<file path="src/rtl/infobus_pkg.sv">
// Shared definitions for the XVGA timing/user information bus: timing constants,
// bus layout, sample record and the coordinate clamp helpers.
package infobus_pkg;

    localparam int H_ACTIVE    = 1024;
    localparam int H_FP        = 24;
    localparam int H_SYNC      = 136;
    localparam int H_BP        = 160;
    localparam int H_TOTAL     = H_ACTIVE + H_FP + H_SYNC + H_BP;
    localparam int HSYNC_START = H_ACTIVE + H_FP;
    localparam int HSYNC_END   = HSYNC_START + H_SYNC - 1;

    localparam int V_ACTIVE    = 768;
    localparam int V_FP        = 3;
    localparam int V_SYNC      = 6;
    localparam int V_BP        = 29;
    localparam int V_TOTAL     = V_ACTIVE + V_FP + V_SYNC + V_BP;
    localparam int VSYNC_START = V_ACTIVE + V_FP;
    localparam int VSYNC_END   = VSYNC_START + V_SYNC - 1;

    localparam int HC_W  = 11;
    localparam int VC_W  = 10;
    localparam int X_W   = 11;
    localparam int Y_W   = 10;
    localparam int BUS_W = 69;

    localparam int ZERO_BIT  = 68;
    localparam int HC_MSB    = 67;
    localparam int HC_LSB    = 57;
    localparam int VC_MSB    = 56;
    localparam int VC_LSB    = 47;
    localparam int HSYNC_BIT = 46;
    localparam int VSYNC_BIT = 45;
    localparam int BLANK_BIT = 44;
    localparam int H1X_MSB   = 43;
    localparam int H1X_LSB   = 33;
    localparam int H1Y_MSB   = 32;
    localparam int H1Y_LSB   = 23;
    localparam int H2X_MSB   = 22;
    localparam int H2X_LSB   = 12;
    localparam int H2Y_MSB   = 11;
    localparam int H2Y_LSB   = 2;
    localparam int GRAB2_BIT = 1;
    localparam int GRAB1_BIT = 0;

    typedef enum logic {
        GRAB_STABLE   = 1'b0,
        GRAB_CHANGING = 1'b1
    } grab_state_t;

    typedef struct packed {
        logic [X_W-1:0] x1;
        logic [Y_W-1:0] y1;
        logic [X_W-1:0] x2;
        logic [Y_W-1:0] y2;
        logic           g2;
        logic           g1;
    } hand_sample_t;

    function automatic logic [X_W-1:0] clamp_x(input logic [X_W-1:0] x);
        return (x > X_W'(H_ACTIVE - 1)) ? X_W'(H_ACTIVE - 1) : x;
    endfunction

    function automatic logic [Y_W-1:0] clamp_y(input logic [Y_W-1:0] y);
        return (y > Y_W'(V_ACTIVE - 1)) ? Y_W'(V_ACTIVE - 1) : y;
    endfunction

endpackage

</file>
<file path="src/rtl/xvga_timing.sv">
// 1024x768 XVGA raster generator: registered counters with sync/blank/frame_start
// aligned to the same pixel, plus the vblank-entry commit strobe.
module xvga_timing
    import infobus_pkg::*;
(
    input  logic            clockin,
    input  logic            reset_n,
    output logic [HC_W-1:0] hcount,
    output logic [VC_W-1:0] vcount,
    output logic            hsync,
    output logic            vsync,
    output logic            blank,
    output logic            frame_start,
    output logic            commit
);

    logic [HC_W-1:0] hcount_r;
    logic [VC_W-1:0] vcount_r;
    logic [HC_W-1:0] hcount_nxt_s;
    logic [VC_W-1:0] vcount_nxt_s;
    logic            hsync_r;
    logic            vsync_r;
    logic            blank_r;
    logic            frame_start_r;
    logic            run_r;

    // Next raster position; the first edge after reset re-presents 0/0 so it carries frame_start
    always_comb begin
        hcount_nxt_s = hcount_r;
        vcount_nxt_s = vcount_r;
        if (!run_r) begin
            hcount_nxt_s = '0;
            vcount_nxt_s = '0;
        end else if (hcount_r == HC_W'(H_TOTAL - 1)) begin
            hcount_nxt_s = '0;
            if (vcount_r == VC_W'(V_TOTAL - 1)) begin
                vcount_nxt_s = '0;
            end else begin
                vcount_nxt_s = vcount_r + 10'd1;
            end
        end else begin
            hcount_nxt_s = hcount_r + 11'd1;
        end
    end

    assign commit = run_r && (hcount_nxt_s == '0) && (vcount_nxt_s == VC_W'(V_ACTIVE));

    // Raster registers, all derived from the same next position to stay aligned
    always_ff @(posedge clockin or negedge reset_n) begin
        if (!reset_n) begin
            run_r         <= 1'b0;
            hcount_r      <= '0;
            vcount_r      <= '0;
            hsync_r       <= 1'b1;
            vsync_r       <= 1'b1;
            blank_r       <= 1'b0;
            frame_start_r <= 1'b0;
        end else begin
            run_r         <= 1'b1;
            hcount_r      <= hcount_nxt_s;
            vcount_r      <= vcount_nxt_s;
            hsync_r       <= !((hcount_nxt_s >= HC_W'(HSYNC_START)) &&
                               (hcount_nxt_s <= HC_W'(HSYNC_END)));
            vsync_r       <= !((vcount_nxt_s >= VC_W'(VSYNC_START)) &&
                               (vcount_nxt_s <= VC_W'(VSYNC_END)));
            blank_r       <= (hcount_nxt_s >= HC_W'(H_ACTIVE)) ||
                             (vcount_nxt_s >= VC_W'(V_ACTIVE));
            frame_start_r <= (hcount_nxt_s == '0) && (vcount_nxt_s == '0);
        end
    end

    assign hcount      = hcount_r;
    assign vcount      = vcount_r;
    assign hsync       = hsync_r;
    assign vsync       = vsync_r;
    assign blank       = blank_r;
    assign frame_start = frame_start_r;

endmodule

</file>
<file path="src/rtl/infobus_gen.sv">
// Information bus generator: buffers tracker samples, commits them once per frame at
// vblank entry, debounces the grab levels and packs everything with the raster timing.
module infobus_gen
    import infobus_pkg::*;
#(
    parameter int GRAB_FRAMES = 2
) (
    input  logic             clockin,
    input  logic             reset_n,
    input  logic             hand_valid,
    input  logic [X_W-1:0]   hand1x,
    input  logic [Y_W-1:0]   hand1y,
    input  logic [X_W-1:0]   hand2x,
    input  logic [Y_W-1:0]   hand2y,
    input  logic             grab1,
    input  logic             grab2,
    output logic [BUS_W-1:0] infoout,
    output logic             frame_start,
    output logic             sample_drop
);

    logic [HC_W-1:0] hcount_s;
    logic [VC_W-1:0] vcount_s;
    logic            hsync_s;
    logic            vsync_s;
    logic            blank_s;
    logic            commit_s;
    hand_sample_t    new_sample_s;
    hand_sample_t    pend_r;
    hand_sample_t    comm_r;
    logic            pend_valid_r;
    logic            sample_drop_r;
    logic [1:0]      raw_grab_s;
    logic [1:0]      grab_out_s;
    logic [BUS_W-1:0] bus_s;

    xvga_timing u_timing (
        .clockin     (clockin),
        .reset_n     (reset_n),
        .hcount      (hcount_s),
        .vcount      (vcount_s),
        .hsync       (hsync_s),
        .vsync       (vsync_s),
        .blank       (blank_s),
        .frame_start (frame_start),
        .commit      (commit_s)
    );

    // Incoming sample with positions clamped to the visible area
    always_comb begin
        new_sample_s.x1 = clamp_x(hand1x);
        new_sample_s.y1 = clamp_y(hand1y);
        new_sample_s.x2 = clamp_x(hand2x);
        new_sample_s.y2 = clamp_y(hand2y);
        new_sample_s.g2 = grab2;
        new_sample_s.g1 = grab1;
    end

    // Raw grab levels that the committed registers will hold after this edge
    always_comb begin
        raw_grab_s = {comm_r.g2, comm_r.g1};
        if (hand_valid) begin
            raw_grab_s = {grab2, grab1};
        end else if (pend_valid_r) begin
            raw_grab_s = {pend_r.g2, pend_r.g1};
        end else begin
            raw_grab_s = {comm_r.g2, comm_r.g1};
        end
    end

    // Pending buffer and once-per-frame commit; a sample in the commit cycle bypasses pending
    always_ff @(posedge clockin or negedge reset_n) begin
        if (!reset_n) begin
            pend_r        <= '0;
            comm_r        <= '0;
            pend_valid_r  <= 1'b0;
            sample_drop_r <= 1'b0;
        end else begin
            sample_drop_r <= 1'b0;
            if (commit_s) begin
                pend_valid_r <= 1'b0;
                if (hand_valid) begin
                    comm_r <= new_sample_s;
                end else if (pend_valid_r) begin
                    comm_r <= pend_r;
                end
            end else if (hand_valid) begin
                pend_r        <= new_sample_s;
                pend_valid_r  <= 1'b1;
                sample_drop_r <= pend_valid_r;
            end
        end
    end

    for (genvar gi = 0; gi < 2; gi++) begin : g_grab
        grab_state_t state_r;
        logic [3:0]  cnt_r;
        logic        out_r;

        // Grab debounce: the output flips only after GRAB_FRAMES consecutive differing commits
        always_ff @(posedge clockin or negedge reset_n) begin
            if (!reset_n) begin
                state_r <= GRAB_STABLE;
                cnt_r   <= 4'd0;
                out_r   <= 1'b0;
            end else if (commit_s) begin
                case (state_r)
                    GRAB_STABLE: begin
                        if (raw_grab_s[gi] != out_r) begin
                            if (4'd1 >= 4'(GRAB_FRAMES)) begin
                                out_r <= ~out_r;
                            end else begin
                                cnt_r   <= 4'd1;
                                state_r <= GRAB_CHANGING;
                            end
                        end
                    end
                    GRAB_CHANGING: begin
                        if (raw_grab_s[gi] == out_r) begin
                            state_r <= GRAB_STABLE;
                        end else if ((cnt_r + 4'd1) >= 4'(GRAB_FRAMES)) begin
                            out_r   <= ~out_r;
                            state_r <= GRAB_STABLE;
                        end else begin
                            cnt_r <= cnt_r + 4'd1;
                        end
                    end
                    default: begin
                        state_r <= GRAB_STABLE;
                    end
                endcase
            end
        end

        assign grab_out_s[gi] = out_r;
    end

    // Bus packing from registered sources only
    always_comb begin
        bus_s                   = '0;
        bus_s[ZERO_BIT]         = 1'b0;
        bus_s[HC_MSB:HC_LSB]    = hcount_s;
        bus_s[VC_MSB:VC_LSB]    = vcount_s;
        bus_s[HSYNC_BIT]        = hsync_s;
        bus_s[VSYNC_BIT]        = vsync_s;
        bus_s[BLANK_BIT]        = blank_s;
        bus_s[H1X_MSB:H1X_LSB]  = comm_r.x1;
        bus_s[H1Y_MSB:H1Y_LSB]  = comm_r.y1;
        bus_s[H2X_MSB:H2X_LSB]  = comm_r.x2;
        bus_s[H2Y_MSB:H2Y_LSB]  = comm_r.y2;
        bus_s[GRAB2_BIT]        = grab_out_s[1];
        bus_s[GRAB1_BIT]        = grab_out_s[0];
    end

    assign infoout     = bus_s;
    assign sample_drop = sample_drop_r;

endmodule
</file>
<file path="config.mk">
export PLATFORM = ihp-sg13g2
export DESIGN_NAME = infobus_gen
export DESIGN_NICKNAME = d
export VERILOG_FILES = /design/src/rtl/infobus_pkg.sv /design/src/rtl/xvga_timing.sv /design/src/rtl/infobus_gen.sv
export SDC_FILE = /design/constraint.sdc
export NUM_CORES = 1
export LEC_CHECK = 0
export BUFFER_PORTS_ARGS = -buffer_cell sg13g2_buf_2
export CAP_MARGIN = 10
export CORE_MARGIN = 20
export CORE_UTILIZATION = 50
export CTS_BUF_LIST = sg13g2_buf_4 sg13g2_buf_8 sg13g2_buf_16
export DETAILED_ROUTE_END_ITERATION = 16
export GPL_TIMING_DRIVEN = 0
export PLACE_DENSITY = 0.74
export SLEW_MARGIN = 20
export SYNTH_ARGS = -nofsm -noshare
export SYNTH_HDL_FRONTEND = slang
export SYNTH_SLANG_ARGS = --single-unit
export TNS_END_PERCENT = 10
</file>
<file path="constraint.sdc">
create_clock -name clockin -period 2.5 [get_ports clockin]
set_input_delay 0.25 -clock clockin [delete_from_list [all_inputs] [get_ports clockin]]
set_output_delay 0.25 -clock clockin [all_outputs]
set_load 0.1 [all_outputs]
</file>
## Yosys cells after proc, flatten, opt, wreduce, memory -nomap -nowiden

Cells that the tools add are included.

- Bits in registers: 128
- Input port bits: 47
- Output and inout port bits: 71
- Logic and storage cells: 114

- Add/subtract/negate cells: 4
- Magnitude comparators: 12
- Equality and inequality tests: 13
- Mux-type cells: 33
- Bitwise operators: 7
- Reductions and logical operators: 18

Operators by type and width:

| cell | count |
|---|---|
| 2-to-1 mux 44 bit | 2 |
| 2-to-1 mux 10 bit | 5 |
| 2-to-1 mux 11 bit | 4 |
| 2-to-1 mux 4 bit | 6 |
| greater-or-equal comparator 11 bit, second input constant | 2 |
| > comparator 11 x 10 -> 1 bit, second input constant | 2 |
| == test 10 bit, second input constant | 2 |
| greater-or-equal comparator 10 bit, second input constant | 2 |
| > comparator 10 bit, second input constant | 2 |
| case mux 4 bit (2 select lines) | 2 |
| AND reduction 4 bit | 4 |
| != test 2 bit, second input constant | 6 |
| adder 11 x 1 -> 11 bit, second input constant | 1 |
| == test 11 bit, second input constant | 1 |
| less-or-equal comparator 11 bit, second input constant | 1 |
| zero test 11 bit | 1 |
| adder 10 x 1 -> 10 bit, second input constant | 1 |
| less-or-equal comparator 10 bit, second input constant | 1 |
| zero test 10 bit | 1 |
| 2-to-1 mux 1 bit | 10 |
| adder 4 x 1 -> 4 bit, second input constant | 2 |
| greater-or-equal comparator 4 x 2 -> 1 bit, second input constant | 2 |
| NOT 1 bit | 7 |
| logical AND 1 bit | 5 |
| 8 further kinds | 15 |

## Logic depth before layout (Yosys ltp)

Gate-level depths: netlist of run 1.

- Depth in word-level cells: 8
- Depth in mapped cells: 14
- Mapped depth without buffers: 7

## Cells and area by module

Synthesis of run 1 repeated with hierarchy kept, for this count alone.

- Cell total of the unflattened synthesis: 682
- Area total of the unflattened synthesis: 11,096.8 um^2

By module, submodules not included:

| module | times used | cells an instance | area each (um^2) | sequential area each (um^2) |
|---|---|---|---|---|
| infobus_gen | 1 | 516 | 8,360.8 | 4,849.9 |
| xvga_timing | 1 | 166 | 2,736.0 | 1,273.7 |

## Worst setup path after synthesis of run 1

Ideal clock, no wire load.

- Path type: flip-flop to flip-flop
- From: register u_timing.hcount_r[0], in the netlist u_timing.hcount[0]
- To: register pend_r[23] (netlist name)
- Library setup time: 0.122 ns
- Data arrival time: 2.049 ns
- Data required time: 2.378 ns
- Slack: 0.329 ns
- Stages on the path, launching flop included: 12
- Path buffers: 4
- Clock period less this slack: 2.171 ns
- Cells stage by stage: dfrbpq_1 -> buf_8 -> nand4_1 -> nor4_2 -> mux2_2 -> nor3_2 -> nand3_1 -> buf_4 -> nand2_2 -> buf_16 -> buf_16 -> mux2_1

- Cells in the longest elaborated chain, start to end: 8
- Elaborated cells on any way between the ends: 12
- Those cells by class: add/sub (1); eq/ne (2); mux (4); bitwise (1); reduce/logical (4)

Ends and longest elaborated chain:

| element | RTL line | source |
|---|---|---|
| start: declaration | xvga_timing.sv:17 | `logic [HC_W-1:0] hcount_r;` |
| start signal: assignment | xvga_timing.sv:60 | `hcount_r <= hcount_nxt_s;` |
| adder 11 x 1 -> 11 bit / == test 11 bit (equally long branches) | xvga_timing.sv:42, xvga_timing.sv:34 |  |
| 2-to-1 mux 11 bit | xvga_timing.sv:34 | `end else if (hcount_r == HC_W'(H_TOTAL - 1)) begin` |
| 2-to-1 mux 11 bit | xvga_timing.sv:31 | `if (!run_r) begin` |
| zero test 11 bit | xvga_timing.sv:46 | `assign commit = run_r && (hcount_nxt_s == '0) && (vcount_nxt_s == VC_W'(V_ACTIVE));` |
| logical AND 1 bit | xvga_timing.sv:46 |  |
| logical AND 1 bit * | xvga_timing.sv:46 |  |
| NOT 1 bit (no source line) * | -- |  |
| AND reduction 2 bit (no source line) * | -- |  |
| end signal: assignment | infobus_gen.sv:88 | `pend_r <= new_sample_s;` |
| end: declaration | infobus_gen.sv:29 | `hand_sample_t pend_r;` |

Every way passes the cells marked *; elsewhere a longest branch is shown, timed or not.
A chain may end at the register's enable or synchronous reset.

## Worst setup path in the final report of run 1

- From: register u_timing.vcount_r[0], in the netlist u_timing.vcount[0]
- To: register comm_r (netlist bit infoout[40])

- Cells in the longest elaborated chain, start to end: 7
- Elaborated cells on any way between the ends: 8
- Those cells by class: add/sub (1); eq/ne (2); mux (3); reduce/logical (2)

Ends and longest elaborated chain:

| element | RTL line | source |
|---|---|---|
| start: declaration | xvga_timing.sv:18 | `logic [VC_W-1:0] vcount_r;` |
| start signal: assignment | xvga_timing.sv:61 | `vcount_r <= vcount_nxt_s;` |
| adder 10 x 1 -> 10 bit / == test 10 bit (equally long branches) | xvga_timing.sv:39, xvga_timing.sv:36 |  |
| 2-to-1 mux 10 bit | xvga_timing.sv:36 | `if (vcount_r == VC_W'(V_TOTAL - 1)) begin` |
| 2-to-1 mux 10 bit * | xvga_timing.sv:34 |  |
| 2-to-1 mux 10 bit * | xvga_timing.sv:31 |  |
| == test 10 bit * | xvga_timing.sv:46 |  |
| logical AND 1 bit * | xvga_timing.sv:46 |  |
| AND reduction 2 bit (no source line) * | -- |  |
| end signal: assignment | infobus_gen.sv:83 | `comm_r <= new_sample_s;` |
| end signal: assignment | infobus_gen.sv:85 | `comm_r <= pend_r;` |
| end: declaration | infobus_gen.sv:30 | `hand_sample_t comm_r;` |

Marks and branches as above.

==> results.toml, run 1 <==
[worst_hold_path]
worstHoldPathType = "input port to register"

[outcome]
violations = "max-fanout violations"
run_status = "complete, but fails checks"

[clock_network]
root_buffer = "buf_8"
insertion_delay_ps = 370
clk_pin_slew_worst_paths_ps = 20
cts.sinks = 125
cts_max_path_buffers = 3
htree_levels = 5
cts_tree = "done"
cts_buffers = 49

[routing]
drt-initial-drc-count = 276
vias_per_cell = 5.93
firstDrtPassIters = 4
drc_errors = 0
wl_metal3_microns = 9180
drt_wl_total_microns = 22600
wl_per_cell_microns = 27.8
wl_metal4_microns = 568
ant_nets = 0
wl_metal2_microns = 12800
vias = 4800

[synth]
synth_cell_types = 37
syn_inst = 596
netlist_area_sq_um = 11600
yosys_register_bits = 125
yosys_warnings = 1
postSynthAreaPerCell_sq_um = 19.4
synth_nets = 643
ys_seq_area_share_pct = 52.9

[timing]
finalWorstSetupSlack_ps = 122
period_needed_ps = 2380
fin_worst_skew_ps = 7.52
tightest_slew_ps = 298
timing.hold.ws_ps = 106
drv_slew = 0
hold_viol = 0
fin_crit_sh_pct = 95.1
clock.fmax_mhz = 420
rsz0062_at_grt = "no"
drv_fanout = 1
setup_viol = 0
max-slew-margin-rel_pct = 88.1

[finish]
fin_util_pct = 64.9
drive_gt1_share_pct = 25.6
final_nets = 856
num_antenna_cells = 0
area_delta_synth_final_pct = 25.2
final_area_sq_um = 14500

[power]
irDropWorstVdd_v = 0.00819
power.total_w = 0.00571
p_leak_nw = 613
p_per_area_nw_per_um2 = 393

[global_route]
grt_max_degree = 17
overflow = 0
grt_usage_pct = 8.32
antenna_found_initial = 0
grt_pass1_wl_microns = 34800
grt_pass1_vias = 5047

[floorplanning]
io_pins = 118
start_util_pct = 51.8
dieArea_sq_um = 36900
rows = 39
taps = 0
die_y_microns = 192
core_area_sq_um = 22400
die_x_microns = 192

[worst_setup_path]
crit_type = "register to register"
worst_ep_arrival_time_ps = 2620
critical_path.endpoint_type = "register"
crit_required_ps = 2740
crit_fanout = 8
start_kind = "register"

[place]
io_buffers = 113
dpl.hpwl_microns = 17000
preCtsSetupSlack_ps = -67.6
place_area_sq_um = 12900
gp_congestion = 0.525

[job]
max_cap_violations = 0
==> layer usage <==
layer | global-route usage [%] | part of all wire [%] | up-vias
Metal4 | 0.0609 | 2.5 | 3
Metal2 | 21.8 | 57 | 2199
Metal5 | 0 | 0.12 | -
Metal3 | 12.5 | 41 | 98
Metal1 | - | - | 2500
==> timing repair <==
action,4_1_cts,5_1_grt
pin swaps,1,1
hold buffers,0,0
endpoints found under the hold margin,0,0
setup endpoints to repair,23,32
setup buffers,2,4
resized for setup,0,2
==> report_power, final <==
group	internal (W)	switching [W]
sequential	0.00275	0.0000253
clock	0.00190	0.000750
combinational	0.000145	0.000137
total	0.00479	0.000911
==> critical path, cell delays in order (launching register included) <==
cell	delay (ps)
dfrbpq_1	180
buf_4	120
nand4_1	200
buf_2	150
or4_1	240
mux2_2	190
nor4_2	170
nand4_1	190
buf_2	130
buf_8	80
buf_2	150
buf_16	110
buf_1	180
mux2_1	180
==> cell families (layout without fill, tap and decap cells) <==
| family | Yosys count | in the layout | share of synthesized area (%) |
|---|---|---|---|
| other | 2 | 2 | 0.125 |
| xor gates and xnor gates | 21 | 21 | 2.63 |
| DFF | 125 | 125 | 52.9 |
| buffers and inverters | 96 | 310 | 9.55 |
| AOI/OAI and AO/OA | 63 | 63 | 5.17 |
| and+or+nand+nor | 199 | 199 | 15.5 |
| muxes | 90 | 90 | 14.2 |
==> flip-flops by register name, summed over array words and instances (netlist names) <==
register,count
pend_r,42
infoout,41
u_timing.hcount,11
u_timing.vcount,10
g_grab.cnt_r,8
comm_r,2
g_grab.out_r,2
g_grab.state_r,2
pend_valid_r,1
sample_drop,1
u_timing.blank,1
u_timing.frame_start,1
u_timing.hsync,1
u_timing.run_r,1
u_timing.vsync,1
==> metrics by stage <==
stage          cells  setup TNS, ps
3_3_place_gp     709              0
5_1_grt          810              0
6_report         810              0
4_1_cts          805              0
2_1_floorplan    596              0
3_5_place_dp     751           -785
==> synthesized netlist by cell type, drive strengths merged <==
cell type | instances | area [sq um]
nand2b | 20 | 181
nand3 | 6 | 54.4
o21ai | 29 | 263
nor2b | 28 | 254
and2 | 8 | 72.6
xor2 | 11 | 160
dfrbpq | 125 | 6120
mux2 | 90 | 1640
and4 | 2 | 30.8
buf | 84 | 1040
inv | 12 | 65.3
nand2 | 48 | 352
a221oi | 3 | 43.5
nor3 | 6 | 61.7
nand3b | 2 | 25.4
nor2 | 28 | 203
tielo | 1 | 7.26
or2 | 25 | 227
or4 | 4 | 58.1
nand4 | 12 | 131
and3 | 2 | 25.4
or3 | 3 | 41.7
nor4 | 5 | 76.2
tiehi | 1 | 7.26
a21oi | 28 | 254
a21o | 3 | 38.1
xnor2 | 10 | 145
==> layout by cell type, fill, tap and decap left out, types with 4 or more instances in the layout <==
cell,count
buf_4,12
or4_1,4
nor2b_1,28
buf_16,22
xnor2_1,10
o21ai_1,29
and2_1,8
nand2b_1,20
nor2_1,28
nor3_1,4
or2_1,25
mux2_1,85
dfrbpq_1,125
nand3_1,6
nand4_1,12
a21oi_1,28
buf_1,101
mux2_2,5
nand2_1,47
buf_2,120
inv_1,15
xor2_1,11
buf_8,40
==> worst paths after layout <==
check                                      endpoint  slack (ps)                          from  depth (start not counted)
max                         infoout[40]$_DFFE_PN0P_         120  u_timing.vcount[0]$_DFF_PN0_                         13
max in group asynchronous   infoout[13]$_DFFE_PN0P_        1660                       reset_n                          4
min                           pend_r[1]$_DFFE_PN0P_         110                         grab2                          2
min reg2reg                 infoout[43]$_DFFE_PN0P_         280       infoout[43]$_DFFE_PN0P_                          1
min in group asynchronous  u_timing.run_r$_DFF_PN0_         270                       reset_n                          2
max reg2reg                 infoout[40]$_DFFE_PN0P_         120  u_timing.vcount[0]$_DFF_PN0_                         13
==> cell type report <==
type                    count  area, sq um
fillers                  1072         7860
flip-flops and latches    125         6120
multi-input cells         373         4350
clock buffers              49         1500
repair buffers            162         1390
plain buffers              84         1040
inverters                  12         65.3
clock inverters             3         16.3
tie cells                   2         14.5
Power figures use the tool's default switching activity.
==> run 2, diff against run 1 <==
- ABC_AREA: unset -> 1
- MAX_ROUTING_LAYER: unset -> Metal4
- PLACE_DENSITY: 0.74 -> 0.73
==> run 2 against run 1 <==
Effect of this change:
- the flow finishes with violations (max-fanout violations, negative setup slack)
- flip-flop and latch count stayed put
- sequential share of layout area shrank 3.8 points
- cell count grew 33%
- setup slack worse by 140 ps
- synthesized area grew 4.2%
- clock power about the same
- wire length increased by 24%
- combinational power grew 7%
- global-route usage increased by 4.9 points
- synthesized cell count rose by 34%
- via count is 28% higher
- utilization is 3.2 points higher
- critical endpoint is now pend_r[39]$_DFFE_PN0P_
- largest cell class unchanged
- largest power group unchanged
==> results.toml, run 2 <==
[routing]
vias_per_cell = 5.71
wl_metal3_microns = 12600
wl_per_cell_microns = 26.1
wl_metal2_microns = 14600
wl_metal4_microns = 768
drt_wl_total_microns = 28000
drt-initial-drc-count = 345
ant_nets = 0
vias = 6137
drc_errors = 0
firstDrtPassIters = 4

[synth]
synth_cell_types = 30
synth_common_cells = "nand2_1 (167), dfrbpq_1 (125), nor2_1 (79), buf_1 (68), inv_1 (64)"
dominantRegCellSynth = "dfrbpq_1"
yosys_register_bits = 125
syn_inst = 798
postSynthAreaPerCell_sq_um = 15.1
ys_seq_area_share_pct = 50.7
synth_top_cell_area_share_pct = 50.7
netlist_area_sq_um = 12100
yosys_warnings = 1
yosysMostFrequentCell = "nand2_1"
synth_area_leader_cell = "dfrbpq_1"
synth_top_cells_by_area = "dfrbpq_1 (51%), nand2_1 (10%), nor2_1 (4.7%), nand4_1 (4.4%), nand3_1 (4.4%)"
synth_nets = 845

[timing]
fin_worst_skew_ps = 5.77
tightest_slew_ps = 314
max-slew-margin-rel_pct = 87.5
drv_fanout = 1
fin_crit_sh_pct = 101
finalWorstSetupSlack_ps = -16.6
rsz0062_at_grt = "yes"
setup_viol = 23
drv_slew = 0
period_needed_ps = 2520
clock.fmax_mhz = 397
hold_viol = 0

[global_route]
overflow = 0
grt_pass1_wl_microns = 41800
antenna_found_initial = 0
grt_max_degree = 17
grt_pass1_vias = 6222
grt_usage_pct = 13.2

[finish]
largest_reg_flops = 42
fin_util_pct = 68.1
drive_gt1_share_pct = 27.4
num_antenna_cells = 0
multi_input_area_sq_um = 4720
final_cell_mix = "buf_1 (151), nand2_1 (146), buf_2 (135)"
top_register = "pend_r"
seqCellArea_sq_um = 6130
fill_cells = 1144
final_nets = 1120
final_area_sq_um = 16000
final_common_cell = "buf_1"
area_delta_synth_final_pct = 32.2
stdcell_count = 1074

[power]
p_per_area_nw_per_um2 = 361
irDropWorstVdd_v = 0.00381
internal_power_w = 0.00478
p_leak_nw = 595
p_sw_w = 0.000974
power.total_w = 0.00576
netSwitchingFraction_pct = 16.9
share_comb_of_total_power_pct = 5.2
clkPwrFrac_pct = 46.4
seq_power_share_pct = 48.4

[place]
place_area_sq_um = 13600
io_buffers = 113
gp_congestion = 0.673
dpl.hpwl_microns = 19800
dp.cells = 975

[outcome]
violations = "max-fanout violations, negative setup slack"
run_status = "complete, but fails checks"

[job]
max_cap_violations = 0

[worst_setup_path]
worstPathCellList = "nand3_1, buf_1, nor3_2, nand4_1, buf_4, nor2_2, nand3_1, nor2_1, nand3_1, nand2_1, nor2_2, nor2_2, nand3_1, nor2b_2, buf_8, buf_2, nand2_2, buf_16, nand2_2, buf_8, buf_16, buf_16, nand2_2, nand2_2"
critPathSlowestCell = "dfrbpq_2"
max_stage_delay_ps = 200
crit_fanout = 8
critical_path.endpoint_type = "register"
crit_type = "register to register"
worst_ep_arrival_time_ps = 2760
crit_required_ps = 2740
r2r_setup_slack_ps = -20
start_kind = "register"

[floorplanning]
dieArea_sq_um = 38200
io_pins = 118
die_x_microns = 195
taps = 0
die_y_microns = 195
core_area_sq_um = 23400
rows = 40
start_util_pct = 51.5

[clock_network]
htree_levels = 5
cts_tree = "done"
insertion_delay_ps = 370
cts.sinks = 125
cts_hold_buf = 0
cts_buffers = 49
cts_max_path_buffers = 3
root_buffer = "buf_8"
clk_pin_slew_worst_paths_ps = 20

[worst_hold_path]
worstHoldPathType = "input port to register"
-- run 2: cell types whose count changed in the layout (fill, tap and decap cells not counted), sizes merged, moves of 37 or more --
| cell | before | now |
|---|---|---|
| nand2 | 48 | 208 |
| buf | 295 | 368 |
| mux2 | 90 | 19 |
| inv | 15 | 67 |
| nand3 | 6 | 58 |
| nor2 | 28 | 80 |
| nand4 | 12 | 49 |
-- run 2: kinds of logic after synthesis --
group,share of synthesized area [%]
and+or+nand+nor,31.6
other,0.120
xor gates and xnor gates,0.481
muxes,2.86
DFF,50.7
AOI/OAI and AO/OA,3.28
buffers and inverters,11.0
-- run 2: routing by layer --
| layer | global-route usage [%] | vias up | share of wire, % |
|---|---|---|---|
| Metal5 | - | - | 0 |
| Metal1 | - | 3189 | - |
| Metal4 | 0.104 | 0 | 2.7 |
| Metal3 | 15.4 | 127 | 45 |
| Metal2 | 23.6 | 2821 | 52 |
-- run 2: layout make-up --
cell class | count | share of cell area (%)
inverter | 64 | 2.19
buffer | 94 | 6.23
clock buffer | 49 | 9.43
sequential | 125 | 38.4
timing repair buffer | 225 | 14.0
multi-input combinational | 512 | 29.6
tie | 2 | 0.0910
clock inverter | 3 | 0.102
-- run 2: path summary, 6_finish.rpt --
kind,endpoint,cells after the start,from
setup reg to reg,pend_r[39]$_DFFE_PN0P_,24,u_timing.hcount[0]$_DFF_PN0_
hold reg to reg,infoout[5]$_DFFE_PN0P_,2,infoout[5]$_DFFE_PN0P_
hold / removal,pend_r[0]$_DFFE_PN0P_,3,grab1
max in group asynchronous,infoout[16]$_DFFE_PN0P_,5,reset_n
min in group asynchronous,pend_r[28]$_DFFE_PN0P_,3,reset_n
setup / recovery,pend_r[39]$_DFFE_PN0P_,24,u_timing.hcount[0]$_DFF_PN0_
-- run 2: metrics by stage --
stage          setup TNS [ps]  worst slack (ps)  hold slack (ps)
5_1_grt                -11270              -198             44.6
4_1_cts                 -1.37             -1.37             50.2
3_5_place_dp           -15360              -361              276
6_report                 -102             -16.6             63.5
3_3_place_gp                0              90.0              274
2_1_floorplan               0              84.1              263
-- run 2: worst max-delay path, delay by kind of cell (launching register included) --
family	cells	cell delay [ps]
AND/OR/NAND/NOR	16	1440
buffers and inverters	8	740
flip-flops	1	200
-- run 2: timing repair --
action | 4_1_cts | 5_1_grt
pin swaps | 6 | 22
endpoints found under the hold margin | 0 | 0
setup endpoints to repair | 82 | 95
resized for setup | 19 | 75
setup buffers | 30 | 24
-- run 2: power by group through the flow --
stage | Combinational [W] | Sequential (W) | Clock, W
after floorplan | 0.000148 | 0.00281 | 0
after global placement | 0.000246 | 0.00281 | 0
after detailed placement | 0.000268 | 0.00280 | 0
after CTS | 0.000273 | 0.00278 | 0.00268
after global routing | 0.000327 | 0.00279 | 0.00278
final | 0.000301 | 0.00278 | 0.00267
==> run 3, diff against run 2 <==
- CORE_UTILIZATION: 50 -> 57
- PLACE_DENSITY: 0.73 -> 0.82
==> run 3 against run 2 <==
Effect of this change:
- utilization grew 11 points
- the flow finishes with violations (max-fanout violations)
- maximum frequency increased by 4.5%
- wire length is 8.0% higher
- register-to-register slack improved by 110 ps
- power increased by 0.38%
- worst hold slack better by 33 ps
- setup slack improved by 110 ps
- sequential share of layout area decreased by 0.086 points
- combinational power up 4%
==> results.toml, run 3 (same netlist as run 2, synthesis figures left out) <==
[finish]
final_nets = 1122
area_delta_synth_final_pct = 32.4
final_common_cell = "buf_1"
stdcell_count = 1076
drive_gt1_share_pct = 27.6
final_cell_mix = "buf_1 (156), nand2_1 (139), buf_2 (132)"
fin_util_pct = 78.9
largest_reg_flops = 42
top_register = "pend_r"
num_antenna_cells = 0

[timing]
fin_worst_skew_ps = 6.43
hold_viol = 0
period_needed_ps = 2410
tightest_slew_ps = 292
timing.hold.ws_ps = 96.9
drv_slew = 0
tns_ps = 0
rsz0062_at_grt = "yes"
clock.fmax_mhz = 415
drv_fanout = 1
fin_crit_sh_pct = 96.3
max-slew-margin-rel_pct = 88.4
setup_viol = 0

[clock_network]
clk_pin_slew_worst_paths_ps = 20
htree_levels = 5
cts_buffers = 49
cts.sinks = 125
insertion_delay_ps = 360
cts_tree = "done"
root_buffer = "buf_8"
cts_max_path_buffers = 3
cts_hold_buf = 0

[outcome]
run_status = "complete, but fails checks"
violations = "max-fanout violations"

[routing]
wl_per_cell_microns = 28.1
firstDrtPassIters = 5
drt_wl_total_microns = 30200
vias = 6591
ant_nets = 0
drc_errors = 0
vias_per_cell = 6.13
drt-initial-drc-count = 593

[worst_setup_path]
crit_fanout = 8
max_stage_delay_ps = 190
crit_buf_inv = 8
start_kind = "register"
critPathSlowestCell = "dfrbpq_1"
critPathTopFamily = "simple AND/OR/NAND/NOR gates"
critical_path.endpoint_type = "register"
worst_ep_arrival_time_ps = 2650
crit_type = "register to register"
crit_required_ps = 2740
worstPathCellList = "nand3_1, buf_1, nor3_2, nand4_1, buf_2, nor3_2, nand3_1, nor2_2, nand3_1, nand2_1, nand3_1, nor3_2, buf_8, nand2_2, buf_8, buf_16, nand2_2, buf_8, buf_16, buf_16, nand2_2, nand2_2"

[floorplanning]
die_x_microns = 186
core_area_sq_um = 20300
rows = 37
taps = 0
io_pins = 118
start_util_pct = 59.5
die_y_microns = 186
dieArea_sq_um = 34400

[global_route]
grt_pass1_wl_microns = 42900
grt.busiest_layer = "Metal2"
use_metal2_pct = 28.7
antenna_found_initial = 0
grt_max_degree = 17
grt_pass1_vias = 6315
metal3_usage_pct = 16.0
grt_usage_pct = 15.1
overflow = 0
grt_use_metal4_pct = 0.434

[power]
power.total_w = 0.00578
p_per_area_nw_per_um2 = 361
irDropWorstVdd_v = 0.00723
p_leak_nw = 422

[job]
max_cap_violations = 0

[worst_hold_path]
worstHoldPathType = "input port to register"

[place]
gp_congestion = 0.651
io_buffers = 113
dpl.hpwl_microns = 19800
dp.cells = 974
-- run 3: cell types whose count changed in the layout (fill, tap and decap cells not counted), moves of 2 or more --
cell,before,now
nand2_1,146,139
buf_1,151,156
nand2_2,62,69
nor2_2,5,3
buf_2,135,132
buf_8,46,48
nor2_1,75,77
-- run 3: final timing paths --
kind,from,depth (start not counted),end,slack (ps)
worst max-delay path,u_timing.hcount[2]$_DFF_PN0_,22,pend_r[2]$_DFFE_PN0P_,90
min in group asynchronous,reset_n,3,u_timing.vcount[0]$_DFF_PN0_,470
worst min-delay path,grab2,3,pend_r[1]$_DFFE_PN0P_,100
max in group asynchronous,reset_n,5,comm_r[1]$_DFFE_PN0P_,1390
worst min register to register,u_timing.hcount[0]$_DFF_PN0_,1,u_timing.hcount[0]$_DFF_PN0_,270
worst max register to register,u_timing.hcount[2]$_DFF_PN0_,22,pend_r[2]$_DFFE_PN0P_,90
-- run 3: power breakdown --
part	internal (W)	total (W)	switching, W
sequential	0.00275	0.00279	0.0000314
combinational	0.000131	0.000314	0.000183
clock	0.00190	0.00268	0.000782
-- run 3: repair_timing --
item | in CTS | in global routing
endpoints found under the setup margin | 89 | 88
gates resized for setup | 17 | 78
pin swaps | 8 | 15
endpoints found under the hold margin | 0 | 0
cloned | 0 | 0
setup buffers | 38 | 19
-- run 3: stage by stage --
| stage | setup WS, ps | cell area [sq um] |
|---|---|---|
| floorplan | 84.1 | 12100 |
| global placement | 169 | 13100 |
| detailed placement | -332 | 13600 |
| CTS | 3.66 | 15400 |
| global route | -151 | 16000 |
| finish | 91.7 | 16000 |
-- run 3: cell type report --
| class | instances | area (sq um) |
|---|---|---|
| Buffer | 94 | 1010 |
| Multi-Input combinational cell | 512 | 4750 |
| Inverter | 64 | 350 |
| Sequential cell | 125 | 6130 |
| Timing Repair Buffer | 227 | 2210 |
| Clock buffer | 49 | 1500 |
| Clock inverter | 3 | 16.3 |
| Fill cell | 747 | 4290 |
| Tie cell | 2 | 14.5 |
-- run 3: worst register-to-register path, stage delays in order (launching register included) --
cell and delay, ps:
dfrbpq_1 190, nand3_1 110, buf_1 100, nor3_2 100
nand4_1 110, buf_2 110, nor3_2 100, nand3_1 160
nor2_2 120, nand3_1 130, nand2_1 60, nand3_1 120
nor3_2 150, buf_8 110, nand2_2 60, buf_8 80
buf_16 80, nand2_2 40, buf_8 110, buf_16 90
buf_16 70, nand2_2 50, nand2_2 30
-- run 3: metal layers --
layer / routed length (microns) / vias to the layer above / share of wire (%)
Metal5: 0 / - / 0
Metal4: 2710 / 0 / 9.0
Metal3: 12200 / 363 / 40
Metal2: 15300 / 3040 / 51
Metal1: - / 3188 / -
